Note: the PDK is modified. The flow below ran on ASAP7 with modified .lib files, in which the cells' delays, pin capacitances and power were randomly rescaled. The results are therefore not those of the original ASAP7. The other PDK files (.lef, .gds, wire RC) are unchanged.

<file path="src/rtl/life_board_top.sv">
// rtl/life_board_top.sv - 8x8 Game of Life on a 16x16 red/green LED matrix (optional macro CURSOR_WRAP_EN)
module life_board_top #(
  parameter int GEN_LOG2  = 24,
  parameter int SCAN_LOG2 = 4
) (
  input  logic         CLK,
  input  logic         RST,
  input  logic [3:0]   KEY,
  input  logic         SW_pause,
  input  logic         SW_activate,
  output logic [255:0] RedPixels,
  output logic [255:0] GrnPixels,
  output logic [35:0]  GPIO_1
);

  localparam logic [31:0] GEN_MASK  = (32'd1 << GEN_LOG2) - 32'd1;
  localparam logic [31:0] SCAN_MASK = (32'd1 << SCAN_LOG2) - 32'd1;

  logic [31:0] r_div;
  logic [3:0]  r_key_s1, r_key_s2, r_key_d;
  logic [3:0]  r_cur_x, r_cur_y;
  logic [63:0] r_cells;
  logic [3:0]  r_row;
  logic [35:0] r_gpio;

  logic [3:0]  w_press;
  logic        w_right, w_up, w_down, w_left;
  logic [3:0]  w_x_next, w_y_next;
  logic        w_gen_tick, w_scan_tick;
  logic [2:0]  w_cx, w_cy;
  logic [5:0]  w_cur_idx;
  logic [63:0] w_evolved;
  logic [63:0] w_cells_next;
  logic [3:0]  w_row_next;

  // Cell (y,x) of the playfield; anything outside 1..8 reads as dead.
  function automatic logic cell_at(input logic [63:0] c, input int y, input int x);
    if (y < 1 || y > 8 || x < 1 || x > 8) return 1'b0;
    return c[(y - 1) * 8 + (x - 1)];
  endfunction

  assign w_gen_tick  = ((r_div & GEN_MASK) == 32'd0);
  assign w_scan_tick = ((r_div & SCAN_MASK) == 32'd0);

  // Free-running divider paces generations and row scanning.
  always_ff @(posedge CLK) begin
    if (RST) r_div <= 32'd0;
    else     r_div <= r_div + 32'd1;
  end

  // Two-flop synchronizer plus one delay stage for press detection; idle level is high.
  always_ff @(posedge CLK) begin
    if (RST) begin
      r_key_s1 <= 4'hF;
      r_key_s2 <= 4'hF;
      r_key_d  <= 4'hF;
    end else begin
      r_key_s1 <= KEY;
      r_key_s2 <= r_key_s1;
      r_key_d  <= r_key_s2;
    end
  end

  // One-cycle pulse on the synchronized high-to-low transition only.
  assign w_press = r_key_d & ~r_key_s2;
  assign w_right = w_press[0];
  assign w_up    = w_press[1];
  assign w_down  = w_press[2];
  assign w_left  = w_press[3];

  // Per-axis cursor step; opposing presses cancel, edges clamp or wrap.
  always_comb begin
    w_x_next = r_cur_x;
    w_y_next = r_cur_y;
    if (w_right && !w_left) begin
      if (r_cur_x != 4'd8) w_x_next = r_cur_x + 4'd1;
`ifdef CURSOR_WRAP_EN
      else                 w_x_next = 4'd1;
`endif
    end else if (w_left && !w_right) begin
      if (r_cur_x != 4'd1) w_x_next = r_cur_x - 4'd1;
`ifdef CURSOR_WRAP_EN
      else                 w_x_next = 4'd8;
`endif
    end
    if (w_down && !w_up) begin
      if (r_cur_y != 4'd8) w_y_next = r_cur_y + 4'd1;
`ifdef CURSOR_WRAP_EN
      else                 w_y_next = 4'd1;
`endif
    end else if (w_up && !w_down) begin
      if (r_cur_y != 4'd1) w_y_next = r_cur_y - 4'd1;
`ifdef CURSOR_WRAP_EN
      else                 w_y_next = 4'd8;
`endif
    end
  end

  // Cursor position register, starting at the bottom-right cell.
  always_ff @(posedge CLK) begin
    if (RST) begin
      r_cur_x <= 4'd8;
      r_cur_y <= 4'd8;
    end else begin
      r_cur_x <= w_x_next;
      r_cur_y <= w_y_next;
    end
  end

  // 3-bit subtract maps coordinate 8 to index 7 without needing the top bit.
  assign w_cx      = r_cur_x[2:0] - 3'd1;
  assign w_cy      = r_cur_y[2:0] - 3'd1;
  assign w_cur_idx = {w_cy, w_cx};

  // B3/S23 rule for every cell from a 4-bit neighbour count.
  always_comb begin
    logic [3:0] cnt;
    w_evolved = '0;
    cnt       = 4'd0;
    for (int y = 1; y <= 8; y++) begin
      for (int x = 1; x <= 8; x++) begin
        cnt = 4'd0;
        for (int dy = -1; dy <= 1; dy++) begin
          for (int dx = -1; dx <= 1; dx++) begin
            if (dy != 0 || dx != 0) cnt = cnt + {3'b000, cell_at(r_cells, y + dy, x + dx)};
          end
        end
        w_evolved[(y - 1) * 8 + (x - 1)] = (cnt == 4'd3) ||
                                           (cell_at(r_cells, y, x) && cnt == 4'd2);
      end
    end
  end

  // Evolution on an unpaused tick, then activation wins for the cursor cell.
  always_comb begin
    w_cells_next = r_cells;
    if (w_gen_tick && !SW_pause) w_cells_next = w_evolved;
    if (SW_activate)             w_cells_next[w_cur_idx] = 1'b1;
  end

  // Cell state registers.
  always_ff @(posedge CLK) begin
    if (RST) r_cells <= '0;
    else     r_cells <= w_cells_next;
  end

  // Map cursor and cells onto the 16x16 frame; border rows/columns stay dark.
  always_comb begin
    RedPixels = '0;
    GrnPixels = '0;
    RedPixels[{r_cur_y, r_cur_x}] = 1'b1;
    for (int y = 1; y <= 8; y++) begin
      for (int x = 1; x <= 8; x++) begin
        GrnPixels[y * 16 + x] = r_cells[(y - 1) * 8 + (x - 1)];
      end
    end
  end

  assign w_row_next = w_scan_tick ? r_row + 4'd1 : r_row;

  // Row scanner: the drive word is captured together with the row it belongs to.
  always_ff @(posedge CLK) begin
    if (RST) begin
      r_row  <= 4'd0;
      r_gpio <= '0;
    end else begin
      r_row  <= w_row_next;
      r_gpio <= {w_row_next,
                 GrnPixels[{w_row_next, 4'b0000} +: 16],
                 RedPixels[{w_row_next, 4'b0000} +: 16]};
    end
  end

  assign GPIO_1 = r_gpio;

endmodule

</file>
<file path="config.mk">
export PLATFORM = asap7
export DESIGN_NAME = life_board_top
export DESIGN_NICKNAME = d
export VERILOG_FILES = /design/src/rtl/life_board_top.sv
export SDC_FILE = /design/constraint.sdc
export NUM_CORES = 1
export LEC_CHECK = 0
export BUFFER_PORTS_ARGS = -buffer_cell BUFx4_ASAP7_75t_R
export CAP_MARGIN = 20
export CELL_PAD_IN_SITES_DETAIL_PLACEMENT = 0
export CELL_PAD_IN_SITES_GLOBAL_PLACEMENT = 1
export CORE_ASPECT_RATIO = 1.25
export CORE_MARGIN = 1.5
export CORE_UTILIZATION = 36
export CORNER = TC
export CTS_CLUSTER_SIZE = 8
export DETAILED_ROUTE_END_ITERATION = 8
export HOLD_SLACK_MARGIN = 3.0
export PLACE_DENSITY_LB_ADDON = 0.1
export SLEW_MARGIN = 20
export SYNTH_ARGS = -nofsm -noshare
export SYNTH_HDL_FRONTEND = slang
export SYNTH_SLANG_ARGS = --single-unit
export TC_NLDM_LIB_FILES = /design/modified/asap7sc7p5t_AO_RVT_TT_nldm_211120.lib /design/modified/asap7sc7p5t_INVBUF_RVT_TT_nldm_220122.lib /design/modified/asap7sc7p5t_OA_RVT_TT_nldm_211120.lib /design/modified/asap7sc7p5t_SIMPLE_RVT_TT_nldm_211120.lib /design/modified/asap7sc7p5t_SEQ_RVT_TT_nldm_220123.lib
</file>
<file path="constraint.sdc">
# times in ps, capacitances in fF
create_clock -name CLK -period 410 [get_ports CLK]
set_input_delay 20.5 -clock CLK [delete_from_list [all_inputs] [get_ports CLK]]
set_output_delay 20.5 -clock CLK [all_outputs]
set_load 2 [all_outputs]
</file>
<file path="asap7_excerpts/config.mk">
# Some lines of asap7/config.mk
# A value set with ?= is a default, which the design's own settings replace.
export DONT_USE_CELLS          = *x1p*_ASAP7* *xp*_ASAP7*
export DONT_USE_CELLS          += SDF* ICG*
export IO_PLACER_H             ?= M4
export IO_PLACER_V             ?= M5
export PLACE_DENSITY ?= 0.60
export MIN_ROUTING_LAYER       ?= M2
export MIN_CLK_ROUTING_LAYER   ?= M4
export MAX_ROUTING_LAYER       ?= M7
</file>
<file path="asap7_excerpts/tech.lef">
# Some lines of asap7/lef/asap7_tech_1x_201209.lef
LAYER M1
  TYPE ROUTING ;
  DIRECTION VERTICAL ;
  PITCH 0.036 ;
  WIDTH 0.018 ;
END M1
LAYER M2
  TYPE ROUTING ;
  DIRECTION HORIZONTAL ;
  WIDTH 0.018 ;
  PITCH 0.045 0.036 ;
END M2
LAYER M3
  TYPE ROUTING ;
  DIRECTION VERTICAL ;
  PITCH 0.036 ;
  WIDTH 0.018 ;
END M3
LAYER M4
  TYPE ROUTING ;
  DIRECTION HORIZONTAL ;
  PITCH 0.048 ;
  WIDTH 0.024 ;
END M4
LAYER M5
  TYPE ROUTING ;
  DIRECTION VERTICAL ;
  PITCH 0.048 ;
  WIDTH 0.024 ;
END M5
LAYER M6
  TYPE ROUTING ;
  DIRECTION HORIZONTAL ;
  PITCH 0.064 ;
  WIDTH 0.032 ;
END M6
LAYER M7
  TYPE ROUTING ;
  DIRECTION VERTICAL ;
  PITCH 0.064 ;
  WIDTH 0.032 ;
  TYPE ROUTING ;
  DIRECTION VERTICAL ;
END M7
# Some lines of asap7/lef/asap7sc7p5t_28_R_1x_220121a.lef
SITE asap7sc7p5t
  CLASS CORE ;
  SIZE 0.054 BY 0.270 ;
END asap7sc7p5t
</file>
<file path="asap7_excerpts/setRC.tcl">
# Some lines of asap7/setRC.tcl
# Resistance in kohm and capacitance in fF, per um of wire. Final timing uses extracted values instead.
set_layer_rc -layer M2 -resistance 4.62311E-02 -capacitance 1.84542E-01
set_layer_rc -layer M3 -resistance 3.63251E-02 -capacitance 1.53955E-01
set_layer_rc -layer M4 -resistance 2.03083E-02 -capacitance 1.89434E-01
set_layer_rc -layer M5 -resistance 1.93005E-02 -capacitance 1.71593E-01
set_layer_rc -layer M6 -resistance 1.18619E-02 -capacitance 1.76146E-01
set_layer_rc -layer M7 -resistance 1.25311E-02 -capacitance 1.47030E-01
set_wire_rc -signal -resistance 3.23151E-02 -capacitance 1.73323E-01
set_wire_rc -clock -resistance 5.13971E-02 -capacitance 1.44549E-01
</file>
<file path="asap7_excerpts/modified/cells.lib">
/* modified .lib (not the original values) */
/* Excerpt of the modified library that the flow read. Cells: for some kinds of gate, the type with
   the most total area after synthesis of the first run. It also covers part of the worst setup path
   after synthesis of the first run. Delay tables are given for some arcs of that path, cut to the
   rows and columns near its slews and loads. Of an arc's conditions, only those that set its delay
   on the path are kept. The other tables are samples, cut to their first index points. Units and
   nominal conditions, the same in each file, are given once. Everything else is left out. */
/* /design/modified/asap7sc7p5t_AO_RVT_TT_nldm_211120.lib (modified) */
library (asap7sc7p5t_AO_RVT_TT_nldm_211120) {
  delay_model : table_lookup;
  capacitive_load_unit (1,ff);
  leakage_power_unit : "1pW";
  time_unit : "1ps";
  voltage_unit : "1V";
  nom_voltage : 0.7;
  lu_table_template (delay_template_7x7_x1) {
    variable_1 : input_net_transition;
    variable_2 : total_output_net_capacitance;
  }
  cell (AO21x1_ASAP7_75t_R) {
    area : 0.08748;
    leakage_power () {
      value : 156.52;
    }
    pin (Y) {
      direction : output;
      function : "(A1 * A2) + (B)";
      timing () {
        related_pin : "A1";
        timing_sense : positive_unate;
        timing_type : combinational;
        cell_rise (delay_template_7x7_x1) {
          index_1 ("5, 10");
          index_2 ("0.72, 1.44, 2.88");
          values ( \
            "17.3334, 20.7354, 26.9174", \
            "18.4851, 21.8855, 28.0618" \
          );
        }
      }
    }
    pin (A1) {
      direction : input;
      capacitance : 0.772875;
    }
    pin (A2) {
      direction : input;
      capacitance : 0.792328;
    }
    pin (B) {
      direction : input;
      capacitance : 0.793324;
    }
  }
}
/* /design/modified/asap7sc7p5t_INVBUF_RVT_TT_nldm_220122.lib (modified) */
library (asap7sc7p5t_INVBUF_RVT_TT_nldm_211120) {
  lu_table_template (delay_template_7x7_x1) {
    variable_1 : input_net_transition;
    variable_2 : total_output_net_capacitance;
  }
  power_lut_template (power_template_7x7_x1) {
    variable_1 : input_transition_time;
    variable_2 : total_output_net_capacitance;
  }
  cell (BUFx2_ASAP7_75t_R) {
    area : 0.0729;
    leakage_power () {
      value : 180.082;
    }
    pin (Y) {
      direction : output;
      function : "A";
      timing () {
        related_pin : "A";
        timing_sense : positive_unate;
        timing_type : combinational;
        cell_fall (delay_template_7x7_x1) {
          index_1 ("10, 20, 40");
          index_2 ("2.88, 5.76, 11.52");
          values ( \
            "22.2957, 27.3486, 36.6401", \
            "25.7463, 30.7349, 40.1244", \
            "32.0847, 37.1575, 46.4865" \
          );
        }
      }
      internal_power () {
        related_pin : "A";
        rise_power (power_template_7x7_x1) {
          index_1 ("5, 10, 20");
          index_2 ("1.44, 2.88");
          values ( \
            "0.119917, 0.125652", \
            "0.117402, 0.122661", \
            "0.112167, 0.115524" \
          );
        }
      }
    }
    pin (A) {
      direction : input;
      capacitance : 0.609078;
    }
  }
  cell (INVx1_ASAP7_75t_R) {
    area : 0.04374;
    leakage_power () {
      value : 96.1785;
    }
    pin (Y) {
      direction : output;
      function : "!A";
      timing () {
        related_pin : "A";
        timing_sense : negative_unate;
        timing_type : combinational;
        cell_rise (delay_template_7x7_x1) {
          index_1 ("10, 20, 40, 80");
          index_2 ("11.52, 23.04");
          values ( \
            "37.0379, 69.6773", \
            "39.6301, 72.3643", \
            "45.0094, 77.6146", \
            "56.1263, 88.5816" \
          );
        }
      }
    }
    pin (A) {
      direction : input;
      capacitance : 0.880298;
    }
  }
}
/* /design/modified/asap7sc7p5t_OA_RVT_TT_nldm_211120.lib (modified) */
library (asap7sc7p5t_OA_RVT_TT_nldm_211120) {
  lu_table_template (delay_template_7x7_x1) {
    variable_1 : input_net_transition;
    variable_2 : total_output_net_capacitance;
  }
  cell (OA211x2_ASAP7_75t_R) {
    area : 0.11664;
    pin (Y) {
      direction : output;
      function : "(A1 * B * C) + (A2 * B * C)";
      timing () {
        related_pin : "B";
        timing_sense : positive_unate;
        timing_type : combinational;
        when : "(A1 * A2 * C)";
        cell_fall (delay_template_7x7_x1) {
          index_1 ("5, 10, 20, 40");
          index_2 ("1.44, 2.88");
          values ( \
            "25.6157, 28.5423", \
            "26.8898, 29.841", \
            "29.2991, 32.2361", \
            "34.8413, 37.7394" \
          );
        }
      }
    }
    pin (A1) {
      direction : input;
      capacitance : 0.483211;
    }
    pin (A2) {
      direction : input;
      capacitance : 0.511739;
    }
    pin (B) {
      direction : input;
      capacitance : 0.389874;
    }
    pin (C) {
      direction : input;
      capacitance : 0.400409;
    }
  }
  cell (OA21x2_ASAP7_75t_R) {
    area : 0.10206;
    leakage_power () {
      value : 266.733;
    }
    pin (Y) {
      direction : output;
      function : "(A1 * B) + (A2 * B)";
    }
    pin (A1) {
      direction : input;
      capacitance : 0.549137;
    }
    pin (A2) {
      direction : input;
      capacitance : 0.579042;
    }
    pin (B) {
      direction : input;
      capacitance : 0.566927;
    }
  }
}
/* /design/modified/asap7sc7p5t_SIMPLE_RVT_TT_nldm_211120.lib (modified) */
library (asap7sc7p5t_SIMPLE_RVT_TT_nldm_211120) {
  lu_table_template (delay_template_7x7_x1) {
    variable_1 : input_net_transition;
    variable_2 : total_output_net_capacitance;
  }
  power_lut_template (power_template_7x7_x1) {
    variable_1 : input_transition_time;
    variable_2 : total_output_net_capacitance;
  }
  cell (AND2x2_ASAP7_75t_R) {
    area : 0.08748;
    leakage_power () {
      value : 322.04;
    }
    pin (Y) {
      direction : output;
      function : "(A * B)";
      timing () {
        related_pin : "B";
        timing_sense : positive_unate;
        timing_type : combinational;
        cell_rise (delay_template_7x7_x1) {
          index_1 ("10, 20");
          index_2 ("1.44, 2.88");
          values ( \
            "23.3566, 27.3586", \
            "26.74, 30.7125" \
          );
        }
      }
    }
    pin (A) {
      direction : input;
      capacitance : 0.604158;
    }
    pin (B) {
      direction : input;
      capacitance : 0.657902;
    }
  }
  cell (FAx1_ASAP7_75t_R) {
    area : 0.20412;
    leakage_power () {
      value : 263.114;
    }
    pin (CON) {
      direction : output;
      function : "(!A * !B) + (!A * !CI) + (!B * !CI)";
      internal_power () {
        related_pin : "CI";
        when : "(!A * B)";
        rise_power (power_template_7x7_x1) {
          index_1 ("5, 10");
          index_2 ("0.72, 1.44, 2.88");
          values ( \
            "0.151674, 0.152263, 0.152821", \
            "0.150602, 0.15112, 0.151806" \
          );
        }
      }
    }
    pin (SN) {
      direction : output;
      function : "(A * B * !CI) + (A * !B * CI) + (!A * B * CI) + (!A * !B * !CI)";
      timing () {
        related_pin : "CI";
        timing_sense : positive_unate;
        timing_type : combinational;
        when : "(!A * B)";
        cell_fall (delay_template_7x7_x1) {
          index_1 ("10, 20, 40, 80");
          index_2 ("0.72, 1.44, 2.88");
          values ( \
            "28.8966, 39.3816, 60.0427", \
            "31.0986, 41.5704, 62.5093", \
            "35.9517, 46.3263, 67.2386", \
            "43.4534, 55.1243, 76.9211" \
          );
        }
      }
      timing () {
        related_pin : "CI";
        timing_sense : non_unate;
        timing_type : combinational;
        cell_fall (delay_template_7x7_x1) {
          index_1 ("20, 40, 80, 160");
          index_2 ("0.72, 1.44, 2.88, 5.76");
          values ( \
            "31.0986, 41.5704, 62.5093, 103.39", \
            "35.9517, 46.3263, 67.2386, 107.982", \
            "43.4534, 55.1243, 76.9211, 117.602", \
            "54.3175, 68.4991, 93.651, 137.698" \
          );
        }
      }
    }
    pin (A) {
      direction : input;
      capacitance : 2.101;
    }
    pin (B) {
      direction : input;
      capacitance : 2.29622;
    }
    pin (CI) {
      direction : input;
      capacitance : 1.71863;
    }
  }
  cell (NAND2x1_ASAP7_75t_R) {
    area : 0.08748;
    leakage_power () {
      value : 175.172;
    }
    pin (Y) {
      direction : output;
      function : "(!A) + (!B)";
      timing () {
        related_pin : "A";
        timing_sense : negative_unate;
        timing_type : combinational;
        cell_rise (delay_template_7x7_x1) {
          index_1 ("5, 10");
          index_2 ("0.72, 1.44");
          values ( \
            "10.0658, 12.9411", \
            "11.7297, 14.6994" \
          );
        }
      }
    }
    pin (A) {
      direction : input;
      capacitance : 0.970379;
    }
    pin (B) {
      direction : input;
      capacitance : 0.970524;
    }
  }
  cell (NOR2x1_ASAP7_75t_R) {
    area : 0.08748;
    leakage_power () {
      value : 196.951;
    }
    pin (Y) {
      direction : output;
      function : "(!A * !B)";
      timing () {
        related_pin : "A";
        timing_sense : negative_unate;
        timing_type : combinational;
        cell_rise (delay_template_7x7_x1) {
          index_1 ("5, 10");
          index_2 ("0.72, 1.44");
          values ( \
            "7.40693, 9.64603", \
            "8.60691, 10.8637" \
          );
        }
      }
    }
    pin (A) {
      direction : input;
      capacitance : 1.31178;
    }
    pin (B) {
      direction : input;
      capacitance : 1.33251;
    }
  }
  cell (OR3x1_ASAP7_75t_R) {
    area : 0.08748;
    leakage_power () {
      value : 124.471;
    }
    pin (Y) {
      direction : output;
      function : "(A) + (B) + (C)";
    }
    pin (A) {
      direction : input;
      capacitance : 0.680235;
    }
    pin (B) {
      direction : input;
      capacitance : 0.636021;
    }
    pin (C) {
      direction : input;
      capacitance : 0.63635;
    }
  }
  cell (OR5x1_ASAP7_75t_R) {
    area : 0.11664;
    pin (Y) {
      direction : output;
      function : "(A) + (B) + (C) + (D) + (E)";
      timing () {
        related_pin : "D";
        timing_sense : positive_unate;
        timing_type : combinational;
        cell_fall (delay_template_7x7_x1) {
          index_1 ("40, 80");
          index_2 ("0.72, 1.44, 2.88");
          values ( \
            "56.5357, 61.5286, 69.5119", \
            "62.54, 67.6623, 75.8307" \
          );
        }
      }
    }
    pin (A) {
      direction : input;
      capacitance : 0.59416;
    }
    pin (B) {
      direction : input;
      capacitance : 0.540117;
    }
    pin (C) {
      direction : input;
      capacitance : 0.538207;
    }
    pin (D) {
      direction : input;
      capacitance : 0.538931;
    }
    pin (E) {
      direction : input;
      capacitance : 0.581836;
    }
  }
  cell (TIELOx1_ASAP7_75t_R) {
    area : 0.04374;
    leakage_power () {
      value : 4.08931;
    }
    pin (L) {
      direction : output;
      function : "0";
    }
  }
  cell (XNOR2x2_ASAP7_75t_R) {
    area : 0.16038;
    leakage_power () {
      value : 565.323;
    }
    pin (Y) {
      direction : output;
      function : "(A * B) + (!A * !B)";
      timing () {
        related_pin : "A";
        timing_sense : positive_unate;
        timing_type : combinational;
        when : "B";
        cell_rise (delay_template_7x7_x1) {
          index_1 ("5, 10, 20");
          index_2 ("1.44, 2.88, 5.76");
          values ( \
            "16.0878, 18.8028, 23.4654", \
            "16.936, 19.6507, 24.3142", \
            "18.5876, 21.2933, 25.9394" \
          );
        }
      }
    }
    pin (A) {
      direction : input;
      capacitance : 0.972655;
    }
    pin (B) {
      direction : input;
      capacitance : 0.940348;
    }
  }
}
/* /design/modified/asap7sc7p5t_SEQ_RVT_TT_nldm_220123.lib (modified) */
library (asap7sc7p5t_SEQ_RVT_TT_nldm_220123) {
  lu_table_template (delay_template_7x7) {
    variable_1 : input_net_transition;
    variable_2 : total_output_net_capacitance;
  }
  power_lut_template (passive_power_template_7x1) {
    variable_1 : input_transition_time;
  }
  cell (DFFHQNx1_ASAP7_75t_R) {
    area : 0.2916;
    leakage_power () {
      value : 307.848;
    }
    pin (QN) {
      direction : output;
      function : "IQN";
      timing () {
        related_pin : "CLK";
        timing_sense : non_unate;
        timing_type : rising_edge;
        cell_fall (delay_template_7x7) {
          index_1 ("5, 10, 20");
          index_2 ("2.88, 5.76");
          values ( \
            "43.0298, 52.101", \
            "44.2987, 53.3702", \
            "46.6866, 55.7604" \
          );
        }
      }
    }
    pin (CLK) {
      direction : input;
      capacitance : 0.574431;
      internal_power () {
        when : "(!D * !QN)";
        fall_power (passive_power_template_7x1) {
          index_1 ("5, 10");
          values ( \
            "0.636959, 0.63315" \
          );
        }
      }
    }
    pin (D) {
      direction : input;
      capacitance : 0.676175;
    }
    ff (IQN,IQNN) {
      clocked_on : "CLK";
      next_state : "!D";
    }
  }
}
</file>
(results with the modified .lib)
== Use of the excerpt's cells after synthesis of the first run ==
Instances and area
  DFFHQNx1: count 136, total area 39.658 sq um
  FAx1: count 142, total area 28.985 sq um
  BUFx2: count 330, total area 24.057 sq um
  AND2x2: count 274, total area 23.970 sq um
  OA21x2: count 108, total area 11.022 sq um
  XNOR2x2: count 67, total area 10.745 sq um
  INVx1: count 196, total area 8.573 sq um
  OR3x1: count 77, total area 6.736 sq um
  NAND2x1: count 76, total area 6.648 sq um
  AO21x1: count 73, total area 6.386 sq um
  OA211x2: count 53, total area 6.182 sq um
  NOR2x1: count 70, total area 6.124 sq um
  OR5x1: count 16, total area 1.866 sq um
  TIELOx1: count 1, total area 0.044 sq um
  types not in the excerpt (22): count 402, total area 45.956 sq um
  all cells: count 2021, total area 226.952 sq um

== Slew, load and delay along the worst setup path after synthesis of the first run ==
No wires, ideal clock.
Start of the path
  path type: register to register
  clock arrival at the launching flip-flop: 0.0 ps
Arcs
  DFFHQNx1: arc CLK -> QN, edge in and out rise -> fall, slew at the input 0.0 ps, fanout 3, load 4.81 fF, cell delay 47.8 ps
  BUFx2: arc A -> Y, edge in and out fall -> fall, slew at the input 34.4 ps, fanout 9, load 8.11 fF, cell delay 39.2 ps
  INVx1: arc A -> Y, edge in and out fall -> rise, slew at the input 30.4 ps, fanout 7, load 11.88 fF, cell delay 43.4 ps
  FAx1: arc CI -> SN, edge in and out rise -> fall, slew at the input 76.5 ps, fanout 1, load 1.72 fF, cell delay 58.5 ps
  FAx1: arc CI -> CON, edge in and out fall -> rise, slew at the input 41.3 ps, fanout 3, load 2.16 fF, cell delay 31.7 ps
  FAx1: arc CON -> SN, edge in and out rise -> fall, slew at the input 53.1 ps, fanout 1, load 1.72 fF, cell delay 20.7 ps
  FAx1: arc CI -> SN, edge in and out fall -> fall, slew at the input 39.6 ps, fanout 3, load 2.70 fF, cell delay 64.6 ps
  OR5x1: arc D -> Y, edge in and out fall -> fall, slew at the input 50.9 ps, fanout 1, load 0.38 fF, cell delay 55.8 ps
  OA211x2: arc B -> Y, edge in and out fall -> fall, slew at the input 15.7 ps, fanout 1, load 1.10 fF, cell delay 27.6 ps
  OAI22x1: arc B2 -> Y, edge in and out fall -> rise, slew at the input 10.5 ps, fanout 1, load 0.66 fF, cell delay 9.9 ps
  AND2x2: arc B -> Y, edge in and out rise -> rise, slew at the input 19.3 ps, fanout 1, load 0.68 fF, cell delay 24.4 ps
At the end point
  arrival: 423.7 ps
  required time: 395.4 ps
  slack: -28.3 ps

(results with the modified .lib)
==> results of run 1 <==
[cells in the mapped netlist (23+ instances only)]
cell type	number
AO32x1	24
OA21x2	108
XNOR2x2	67
OR4x1	32
XOR2x2	56
DFFHQNx1	136
OA211x2	53
FAx1	142
BUFx2	330
NOR2x1	70
AND2x2	274
NAND2x1	76
OAI22x1	23
OR2x2	28
OR3x1	77
AND3x1	141
AO21x1	73
INVx1	196
[cell type report]
type | instances | share of cell area [%]
multi-input cells | 1357 | 56.4
repair buffers | 487 | 17.5
flip-flops and latches | 136 | 14.5
inverters | 196 | 3.23
tie cells | 200 | 3.20
well taps | 206 | 2.19
clock buffers | 19 | 2.14
clock inverters | 13 | 0.799
[cells by family (layout without fill, tap and decap cells)]
kind of cell    count (synthesis)  count (layout)
simple gates                  738             738
buf+inv                       527             715
compound gates                342             342
fa+ha+maj                     154             154
flops                         136             136
xor+xnor                      123             123
other cells                     1             200
[stage by stage]
stage	worst slack (ps)	cell area, um^2	util, %
2_1_floorplan	-0.909	236	-
3_3_place_gp	19.9	265	42.5
3_5_place_dp	14.0	265	42.5
4_1_cts	1.17	274	43.9
5_1_grt	1.31	274	43.9
6_report	13.9	274	43.9
[layer usage]
layer  vias up  track usage [%]
M3        1287             24.0
M4         228             5.54
M6           0                0
M5           2             2.02
M1        6738                -
M7           -                0
M2       10300             22.5
[registers in the layout (all words and copies together), names as in the netlist, 4 cells and up]
signal	flops
r_key_d	4
r_key_s1	4
r_cur_y	4
r_div	24
GPIO_1	25
r_cells	64
r_cur_x	4
r_key_s2	4
[worst max-delay path by stage]
stage	cells past startpoint	start	endpoint	slack [ps]
finish	8	r_cells[18]	r_cells[19]	14
global route	9	r_cells[9]	r_cells[18]	1
CTS	3	r_cur_y[0]	RedPixels[9]	1
detailed placement	8	r_cells[18]	r_cells[19]	14
global placement	8	r_cells[18]	r_cells[19]	20
floorplan	9	r_cells[42]	r_cells[43]	-0.9
[where the power goes]
part / switching (mW) / total [mW] / internal [mW]
logic: 0.368 / 0.564 / 0.196
clock network: 0.265 / 0.490 / 0.226
registers: 0.0322 / 0.504 / 0.472
total: 0.665 / 1.56 / 0.893
[repair_timing]
item / CTS / global route
hold buffers: 13 / 1
hold endpoints to repair: 19 / 1
pin swaps: 0 / 3
gates resized for setup: 1 / 3
endpoints found under the setup margin: 16 / 4
[worst max-delay path: cells and delay by family, from the launching register on]
kind | cells | cell delay (ps)
AO/OA/AOI/OAI | 2 | 38
flip-flops | 1 | 63
adder cells (fa/ha/maj) | 3 | 172
AND/OR/NAND/NOR | 2 | 80
buffers and inverters | 1 | 27
==> metrics.yaml, run 1 <==
pwr:
  irDropWorstVdd_mv: 3.57
  total_leakage_power_nw: 528
  power_mw: 1.56
  p_per_area_nw_per_um2: 5690
setup_path:
  critPathCaptureType: "register"
  r2r-start: "r_cells[18]"
  cp.arrival_ps: 467
  max_stage_delay_ps: 63
  slowest_stage: "DFFHQNx1"
  start_kind: "register"
  worstSetupPathType: "reg -> reg"
  crit_fanout: 7
  rrSetupSlack_ps: 14
  rr_worst_depth: 8
  cp_common_cell: "FAx1"
  required_ps: 481
  rr_endpoint: "r_cells[19]"
  path_cells: "INVx3 > FAx1 > FAx1 > FAx1 > OR5x1 > OA211x2 > OAI22x1 > AND2x2"
routing:
  viasPerCell: 7.09
  antenna_left: 0
  wl_per_cell_um: 2.91
  dr_total_vias: 18500
  wl_m4_um: 907
  drt-total-wl_um: 7600
  route.m3.wl_um: 3810
  m2Wirelength_um: 2690
  drt_iter0_markers: 339
  drc: 0
  first_pass_iters: 4
finish:
  mostFrequentLayoutCell: "BUFx4"
  multi_input_area_um2: 155
  seqCellArea_um2: 39.8
  mostFrequentLayoutCells: "BUFx4 (355), AND2x2 (274), TIELOx1 (200), INVx1 (179), FAx1 (142)"
  nNetsFinal: 2545
  fillers: 3300
  layout.cells.non_filler: 2614
  diodes: 0
  area_delta_synth_final_pct: 20.6
  drive_above_1_share_pct: 48.4
place:
  place_congestion: 0.592
  place_inst: 2568
  hpwl_um: 6090
  portBuffers: 355
clock_network:
  numCtsBuffers: 17
  cts_root_buf: "BUFx8"
  cts_tree: "done"
  post-cts-setup-buffer-count: 0
  clk_latency_ps: 88
  cts_num_sinks: 136
  clk_pin_slew_ps: 15
  htree_num_levels: 4
  cts_buffer_depth: 2
synthesis:
  synth.top_cell.area_share_pct: 17.5
  synthSimpleGateAreaFrac_pct: 29.1
  synthAdderAreaFrac_pct: 13.5
  yosys_warnings: 1
  synth_compound_area_share_pct: 16.8
  yosysTopAreaCell: "DFFHQNx1"
  synth.distinct_cells: 36
  synthCells: 2021
  ys_seq_elements: 136
  ys.flop_type: "DFFHQNx1"
  syn-mean-instance-area_um2: 0.112
  synth_comb_area_leader: "simple AND/OR/NAND/NOR gates"
  async_reset_ff_share_pct: 0
  synthXorXnorAreaFrac_pct: 8.69
  synthTopCellsByArea: "DFFHQNx1 (17%), FAx1 (13%), BUFx2 (11%), AND2x2 (11%), AND3x1 (5.4%)"
  ys_seq_area_share_pct: 17.5
  syn_area_um2: 227
flow_run:
  drv_cap: 0
floorplanning:
  io_pins: 556
  core_area_um2: 623
  start_util_pct: 36.4
  die_x_um: 25.5
  row_count: 103
  die-height_um: 31.1
  dieArea_um2: 791
sta:
  holdWs_ps: 11.6
  max_freq_ghz: 2.52
  worst_pin_slew_ps: 177
  slew_headroom_pct: 44.5
  rsz0062_at_grt: "false"
  fin_tns_setup_ps: 0
  setup_violations: 0
  fin_worst_skew_ps: 12.4
  hold_violations: 0
  finalWorstPathRequiredPeriod_ps: 396
  post-route-period-util_pct: 96.6
  slew_viol_final: 0
global_route:
  grt_remaining_overflow: 0
  grt_use_total_pct: 11.2
  grt_pass1_wl_um: 10800
  grt_max_degree: 78
  grt_pass1_vias: 17000
min_path:
  hold_path_class: "in -> reg"
  worstHoldPathCells: 4
  whs_endpoint: "r_cells[16]"
  min-delay-start: "RST"
outcome:
  status: "complete, no violations"
(Power assumes the default switching activity.)
==> inputs of run 2 (changes only) <==
--- a/config.mk
+++ b/config.mk
@@ -10,13 +10,14 @@
 export CELL_PAD_IN_SITES_DETAIL_PLACEMENT = 0
 export CELL_PAD_IN_SITES_GLOBAL_PLACEMENT = 1
 export CORE_ASPECT_RATIO = 1.25
-export CORE_MARGIN = 1.5
+export CORE_MARGIN = 2
 export CORE_UTILIZATION = 36
 export CORNER = TC
 export CTS_CLUSTER_SIZE = 8
 export DETAILED_ROUTE_END_ITERATION = 8
 export HOLD_SLACK_MARGIN = 3.0
 export PLACE_DENSITY_LB_ADDON = 0.1
+export SETUP_SLACK_MARGIN = 20.0
 export SLEW_MARGIN = 20
 export SYNTH_ARGS = -nofsm -noshare
 export SYNTH_HDL_FRONTEND = slang
==> constraint.sdc (replaced) <==
# times in ps, capacitances in fF
create_clock -name CLK -period 410 [get_ports CLK]
set_input_delay 102.5 -clock CLK [delete_from_list [all_inputs] [get_ports CLK]]
set_output_delay 102.5 -clock CLK [all_outputs]
set_load 2 [all_outputs]
(results with the modified .lib)
==> metrics.yaml, run 2 (synthesized netlist as in run 1, its figures left out) <==
routing:
  viasPerCell: 7.30  # was 7.09
  drt-total-wl_um: 8650  # was 7600 um
  antenna_left: 0  # unchanged
  wl_per_cell_um: 3.17  # was 2.91 um
  drc: 0  # unchanged
  drt_iter0_markers: 425  # was 339
  m2Wirelength_um: 3030  # was 2690 um
  route.m3.wl_um: 4340  # was 3810 um
  wl_m4_um: 982  # was 907 um
  first_pass_iters: 4  # unchanged
  dr_total_vias: 20000  # was 18500
floorplanning:
  die_x_um: 26.5  # was 25.5 um
  core_area_um2: 622  # was 623 um^2
  io_pins: 556  # unchanged
  die-height_um: 32.1  # was 31.1 um
  dieArea_um2: 849  # was 791 um^2
  row_count: 103  # unchanged
  start_util_pct: 36.5  # was 36.4%
clock_network:
  clk_pin_slew_ps: 15  # about the same
  cts_tree: "done"  # unchanged
  cts_buffer_depth: 2  # unchanged
  ctsHoldBuffers: 0  # was 13
  numCtsBuffers: 17  # unchanged
  htree_num_levels: 4  # unchanged
  cts_num_sinks: 136  # unchanged
  cts_root_buf: "BUFx8"  # unchanged
  clk_latency_ps: 84  # was 88 ps
finish:
  largest_reg_flops: 64  # unchanged
  mostFrequentLayoutCell: "TIELOx1"  # was BUFx4
  largest-register: "r_cells"  # unchanged
  area_delta_synth_final_pct: 35.7  # was 20.6%
  diodes: 0  # unchanged
  nNetsFinal: 2664  # was 2545
  drive_above_1_share_pct: 53.6  # was 48.4%
  mostFrequentLayoutCells: "TIELOx1 (200), BUFx6f (193), BUFx4 (190), BUFx3 (162), INVx1 (160)"  # was BUFx4 (355), AND2x2 (274), TIELOx1 (200), INVx1 (179), FAx1 (142)
min_path:
  hold_path_class: "reg -> reg"  # was in -> reg
  min-delay-start: "r_key_s2[0]"  # was RST
setup_path:
  start_kind: "register"  # unchanged
  crit_fanout: 5  # was 7
  crit_start: "r_cur_y[1]"  # was r_cells[18]
  worstSetupPathType: "reg -> out"  # was reg -> reg
  r2r-start: "r_cells[13]"  # was r_cells[18]
  cp.arrival_ps: 300  # was 467 ps
  critPathCaptureType: "primary output"  # was register
  required_ps: 308  # was 481 ps
sta:
  setup_violations: 0  # unchanged
  fin_worst_skew_ps: 8.14  # was 12.4 ps
  rsz0062_at_grt: "true"  # was false
  slew_headroom_pct: 57.0  # was 44.5%
  max_freq_ghz: 2.48  # was 2.52 GHz
  post-route-period-util_pct: 98.2  # was 96.6%
  finalWorstPathRequiredPeriod_ps: 403  # was 396 ps
  hold_violations: 0  # unchanged
  fin_tns_setup_ps: 0  # unchanged
  worst_pin_slew_ps: 137  # was 177 ps
  slew_viol_final: 0  # unchanged
pwr:
  switching_share_pct: 42.3  # was 42.7%
  power_mw: 1.64  # was 1.56 mW
  p_per_area_nw_per_um2: 5320  # was 5690 nW/um^2
  combPwrFrac_pct: 39.2  # was 36.2%
  power.switching_uw: 693  # was 665 uW
  seq_power_share_pct: 30.7  # was 32.3%
  irDropWorstVdd_mv: 3.48  # was 3.57 mV
  power.internal_uw: 945  # was 893 uW
  total_leakage_power_nw: 669  # was 528 nW
  clockPowerShare_pct: 30.1  # was 31.5%
global_route:
  grt_max_degree: 73  # was 78
  grt_pass1_wl_um: 12000  # was 10800 um
  grt_pass1_vias: 17800  # was 17000
  grt_remaining_overflow: 0  # unchanged
  grt_use_total_pct: 11.5  # was 11.2%
place:
  place_congestion: 0.581  # was 0.592
  hpwl_um: 6490  # was 6090 um
  portBuffers: 355  # unchanged
outcome:
  status: "complete, no violations"  # unchanged
flow_run:
  drv_cap: 0  # unchanged
[run 2: cell count changes in the layout (fill, tap and decap cells not counted), moves of 13 or more]
cell and change:
AND2x2 -153, AND2x4 +151, AND3x1 -14, AND3x4 +14, BUFx2 -13, BUFx3 +48
BUFx4 -165, BUFx4f +46, BUFx6f +189, DFFHQNx1 -27, DFFHQNx2 +27, INVx1 -19
[run 2: path summary, 6_finish.rpt]
path	endpoint	slack, ps	cells after the start
worst max register to register	r_cells[22]	23	9
worst min register to register	r_key_d[0]	35	1
worst min-delay path	r_key_d[0]	35	1
worst max-delay path	RedPixels[202]	7	5
[run 2: metrics by stage]
stage / setup WS [ps] / cell area [um^2] / utilization, % / hold slack [ps] / instances
3_5_place_dp: 5.05 / 266 / 42.7 / 35.9 / 2571
3_3_place_gp: 9.79 / 266 / 42.7 / 36.2 / 2571
2_1_floorplan: 12.6 / 237 / - / 35.0 / 2220
4_1_cts: 6.52 / 291 / 46.9 / 35.8 / 2677
5_1_grt: -0.295 / 308 / 49.5 / 36.8 / 2733
6_report: 7.39 / 308 / 49.5 / 34.8 / 2733
[run 2: per-layer routing]
| layer | part of all wire (%) | GRT usage (%) | vias to the layer above |
|---|---|---|---|
| M2 | 35 | 22.8 | 11300 |
| M4 | 11 | 5.87 | 256 |
| M6 | 0 | 0 | 0 |
| M1 | - | - | 6972 |
| M7 | 0 | 0 | - |
| M3 | 50 | 24.3 | 1449 |
| M5 | 3.5 | 2.75 | 0 |
[run 2: power groups by stage]
stage | logic [mW] | clock network [mW] | registers [mW]
global route | 0.670 | 0.511 | 0.504
detailed placement | 0.565 | 0 | 0.517
finish | 0.642 | 0.493 | 0.504
CTS | 0.613 | 0.498 | 0.504
floorplan | 0.490 | 0 | 0.526
global placement | 0.561 | 0 | 0.517
[run 2: cell type report]
type	instances	area, um^2
fillers	3151	314
multi-input cells	1358	166
repair buffers	605	70.5
flip-flops and latches	136	40.2
inverters	196	9.58
tie cells	200	8.75
clock buffers	20	6.25
well taps	206	6.01
clock inverters	12	1.17
[run 2: repair_timing]
item,4_1_cts,5_1_grt
pin swaps,20,95
setup buffers,49,49
endpoints found under the setup margin,259,271
gates resized for setup,373,335
gates cloned,25,7
[run 2: worst max-delay path: stages, from the launching register on]
cell and delay (ps):
DFFHQNx2 58, BUFx6f 25, AND4x2 55, BUFx6f 27, AND3x1 31, BUFx4f 21
==> inputs of run 3 (changes only) <==
--- a/config.mk
+++ b/config.mk
@@ -11,7 +11,7 @@
 export CELL_PAD_IN_SITES_GLOBAL_PLACEMENT = 1
 export CORE_ASPECT_RATIO = 1.25
 export CORE_MARGIN = 2
-export CORE_UTILIZATION = 36
+export CORE_UTILIZATION = 35
 export CORNER = TC
 export CTS_CLUSTER_SIZE = 8
 export DETAILED_ROUTE_END_ITERATION = 8
(results with the modified .lib)
==> metrics.yaml, run 3 (synthesized netlist as in run 1, its figures left out) <==
outcome:
  status: "complete, no violations"  # unchanged
flow_run:
  drv_cap: 0  # unchanged
finish:
  multi_input_area_um2: 160  # was 166 um^2
  nNetsFinal: 2612  # was 2664
  layout.cells.non_filler: 2683  # was 2733
  largest_reg_flops: 64  # unchanged
  mostFrequentLayoutCells: "BUFx4 (282), AND2x2 (204), TIELOx1 (200), INVx1 (162), FAx1 (142)"  # was TIELOx1 (200), BUFx6f (193), BUFx4 (190), BUFx3 (162), INVx1 (160)
  seqCellArea_um2: 40.1  # was 40.2 um^2
  area_delta_synth_final_pct: 29.0  # was 35.7%
  fin_area_um2: 293  # was 308 um^2
  fillers: 3320  # was 3151
  diodes: 0  # unchanged
  mostFrequentLayoutCell: "BUFx4"  # was TIELOx1
  drive_above_1_share_pct: 51.9  # was 53.6%
  largest-register: "r_cells"  # unchanged
setup_path:
  crit_fanout: 9  # was 5
  start_kind: "register"  # unchanged
  r2r-start: "r_cells[10]"  # was r_cells[13]
  worstSetupPathType: "reg -> out"  # unchanged
  crit_start: "r_cur_y[2]"  # was r_cur_y[1]
  crit_family: "simple AND/OR/NAND/NOR gates"  # unchanged
  required_ps: 308  # about the same
  crit_buf_inv: 3  # unchanged
  path_cells: "BUFx3 > AND4x2 > BUFx6f > AND3x1 > BUFx4"  # was BUFx6f > AND4x2 > BUFx6f > AND3x1 > BUFx4f
  critPathCaptureType: "primary output"  # unchanged
  max_stage_delay_ps: 56  # was 58 ps
  cp.arrival_ps: 303  # was 300 ps
  slowest_stage: "DFFHQNx2"  # unchanged
sta:
  rsz0062_at_grt: "true"  # unchanged
  hold_violations: 0  # unchanged
  slew_viol_final: 0  # unchanged
  worst_pin_slew_ps: 144  # was 137 ps
  setup_violations: 0  # unchanged
  fin_worst_skew_ps: 11.5  # was 8.14 ps
  max_freq_ghz: 2.46  # was 2.48 GHz
  finalWorstPathRequiredPeriod_ps: 406  # was 403 ps
  post-route-period-util_pct: 99.0  # was 98.2%
  slew_headroom_pct: 55.0  # was 57.0%
floorplanning:
  core_area_um2: 637  # was 622 um^2
  dieArea_um2: 869  # was 849 um^2
  die_x_um: 26.8  # was 26.5 um
  row_count: 104  # was 103
  start_util_pct: 35.6  # was 36.5%
  die-height_um: 32.5  # was 32.1 um
  io_pins: 556  # unchanged
min_path:
  min-delay-start: "r_key_s1[2]"  # was r_key_s2[0]
  hold_path_class: "reg -> reg"  # unchanged
place:
  place_inst: 2565  # was 2571
  dpl-instance-area_um2: 265  # was 266 um^2
  place_congestion: 0.584  # was 0.581
  portBuffers: 355  # unchanged
  hpwl_um: 6430  # was 6490 um
global_route:
  grt_remaining_overflow: 0  # unchanged
  grt_max_degree: 79  # was 73
  grt_use_total_pct: 11.0  # was 11.5%
  grt_pass1_vias: 17100  # was 17800
  grt_pass1_wl_um: 11500  # was 12000 um
pwr:
  total_leakage_power_nw: 601  # was 669 nW
  p_per_area_nw_per_um2: 5470  # was 5320 nW/um^2
  irDropWorstVdd_mv: 3.97  # was 3.48 mV
routing:
  viasPerCell: 7.23  # was 7.30
  drc: 0  # unchanged
  dr_total_vias: 19400  # was 20000
  top_layer: "M5"  # unchanged
  wl_m4_um: 952  # was 982 um
  m2Wirelength_um: 3030  # about the same
  drt_iter0_markers: 438  # was 425
  antenna_left: 0  # unchanged
  route.m3.wl_um: 4100  # was 4340 um
  wl_per_cell_um: 3.12  # was 3.17 um
  drt-total-wl_um: 8380  # was 8650 um
  first_pass_iters: 4  # unchanged
clock_network:
  numCtsBuffers: 17  # unchanged
  clk_latency_ps: 88  # was 84 ps
  cts_root_buf: "BUFx8"  # unchanged
  cts_num_sinks: 136  # unchanged
  ctsHoldBuffers: 0  # unchanged
  clk_pin_slew_ps: 15  # about the same
  htree_num_levels: 4  # unchanged
  cts_tree: "done"  # unchanged
  cts_buffer_depth: 2  # unchanged
run 3: cell types whose count changed in the layout (fill, tap and decap cells not counted), moves of 5 or more:
| cell | change |
|---|---|
| DFFHQNx1 | +8 |
| BUFx3 | -30 |
| BUFx6f | -96 |
| BUFx4 | +92 |
| AND3x4 | -5 |
| AND2x2 | +83 |
| BUFx4f | -11 |
| CKINVDCx5p33 | +6 |
| INVx5 | -6 |
| BUFx12f | -7 |
| DFFHQNx2 | -8 |
| AND2x4 | -83 |
run 3: what timing repair did:
action / 4_1_cts / 5_1_grt
cloned: 12 / 9
setup buffers: 38 / 27
endpoints found under the setup margin: 260 / 274
gates resized for setup: 176 / 212
pin swaps: 3 / 36
run 3: per-stage QoR:
stage / hold WS, ps / setup WS, ps / power [mW] / setup TNS (ps) / util, %
finish: 34.8 / 4.08 / 1.60 / 0 / 46.0
global route: 36.7 / -3.58 / 1.65 / -43.5 / 46.0
CTS: 35.2 / 8.07 / 1.59 / 0 / 44.4
detailed placement: 35.2 / 5.19 / 1.08 / 0 / 41.6
global placement: 35.7 / 13.1 / 1.08 / 0 / 41.6
floorplan: 35.0 / 12.6 / 1.02 / 0 / -
run 3: report_power, final:
group	internal, mW	switching, mW	total (mW)
registers	0.472	0.0313	0.504
logic	0.220	0.392	0.613
clock network	0.209	0.275	0.485
total	0.901	0.699	1.60
run 3: routing by layer:
metal	vias to the layer above	global-route usage [%]
M1	6868	-
M2	10800	22.9
M3	1420	23.0
M4	271	4.95
M5	0	2.28
M6	0	0
M7	-	0
run 3: cell type report:
type	instances	share of cell area, %
Tie cell	200	2.99
Timing Repair Buffer	554	20.6
Clock inverter	15	1.05
Inverter	196	3.24
Tap cell	208	2.07
Sequential cell	136	13.7
Clock buffer	17	1.81
Multi-Input combinational cell	1357	54.6
run 3: worst paths after layout:
| kind | endpoint | slack (ps) | cells after the start |
|---|---|---|---|
| hold / removal | r_key_s2[2] | 35 | 1 |
| setup reg to reg | r_cells[19] | 15 | 9 |
| setup / recovery | RedPixels[140] | 4 | 5 |
| hold reg to reg | r_key_s2[2] | 35 | 1 |
run 3: worst register-to-register path: stages, from the launching register on:
cell and delay [ps]:
DFFHQNx1 55, INVx3 24, FAx1 56, FAx1 64, FAx1 51, BUFx3 25
OR5x1 45, OA211x2 28, OAI22x1 10, AND2x2 24
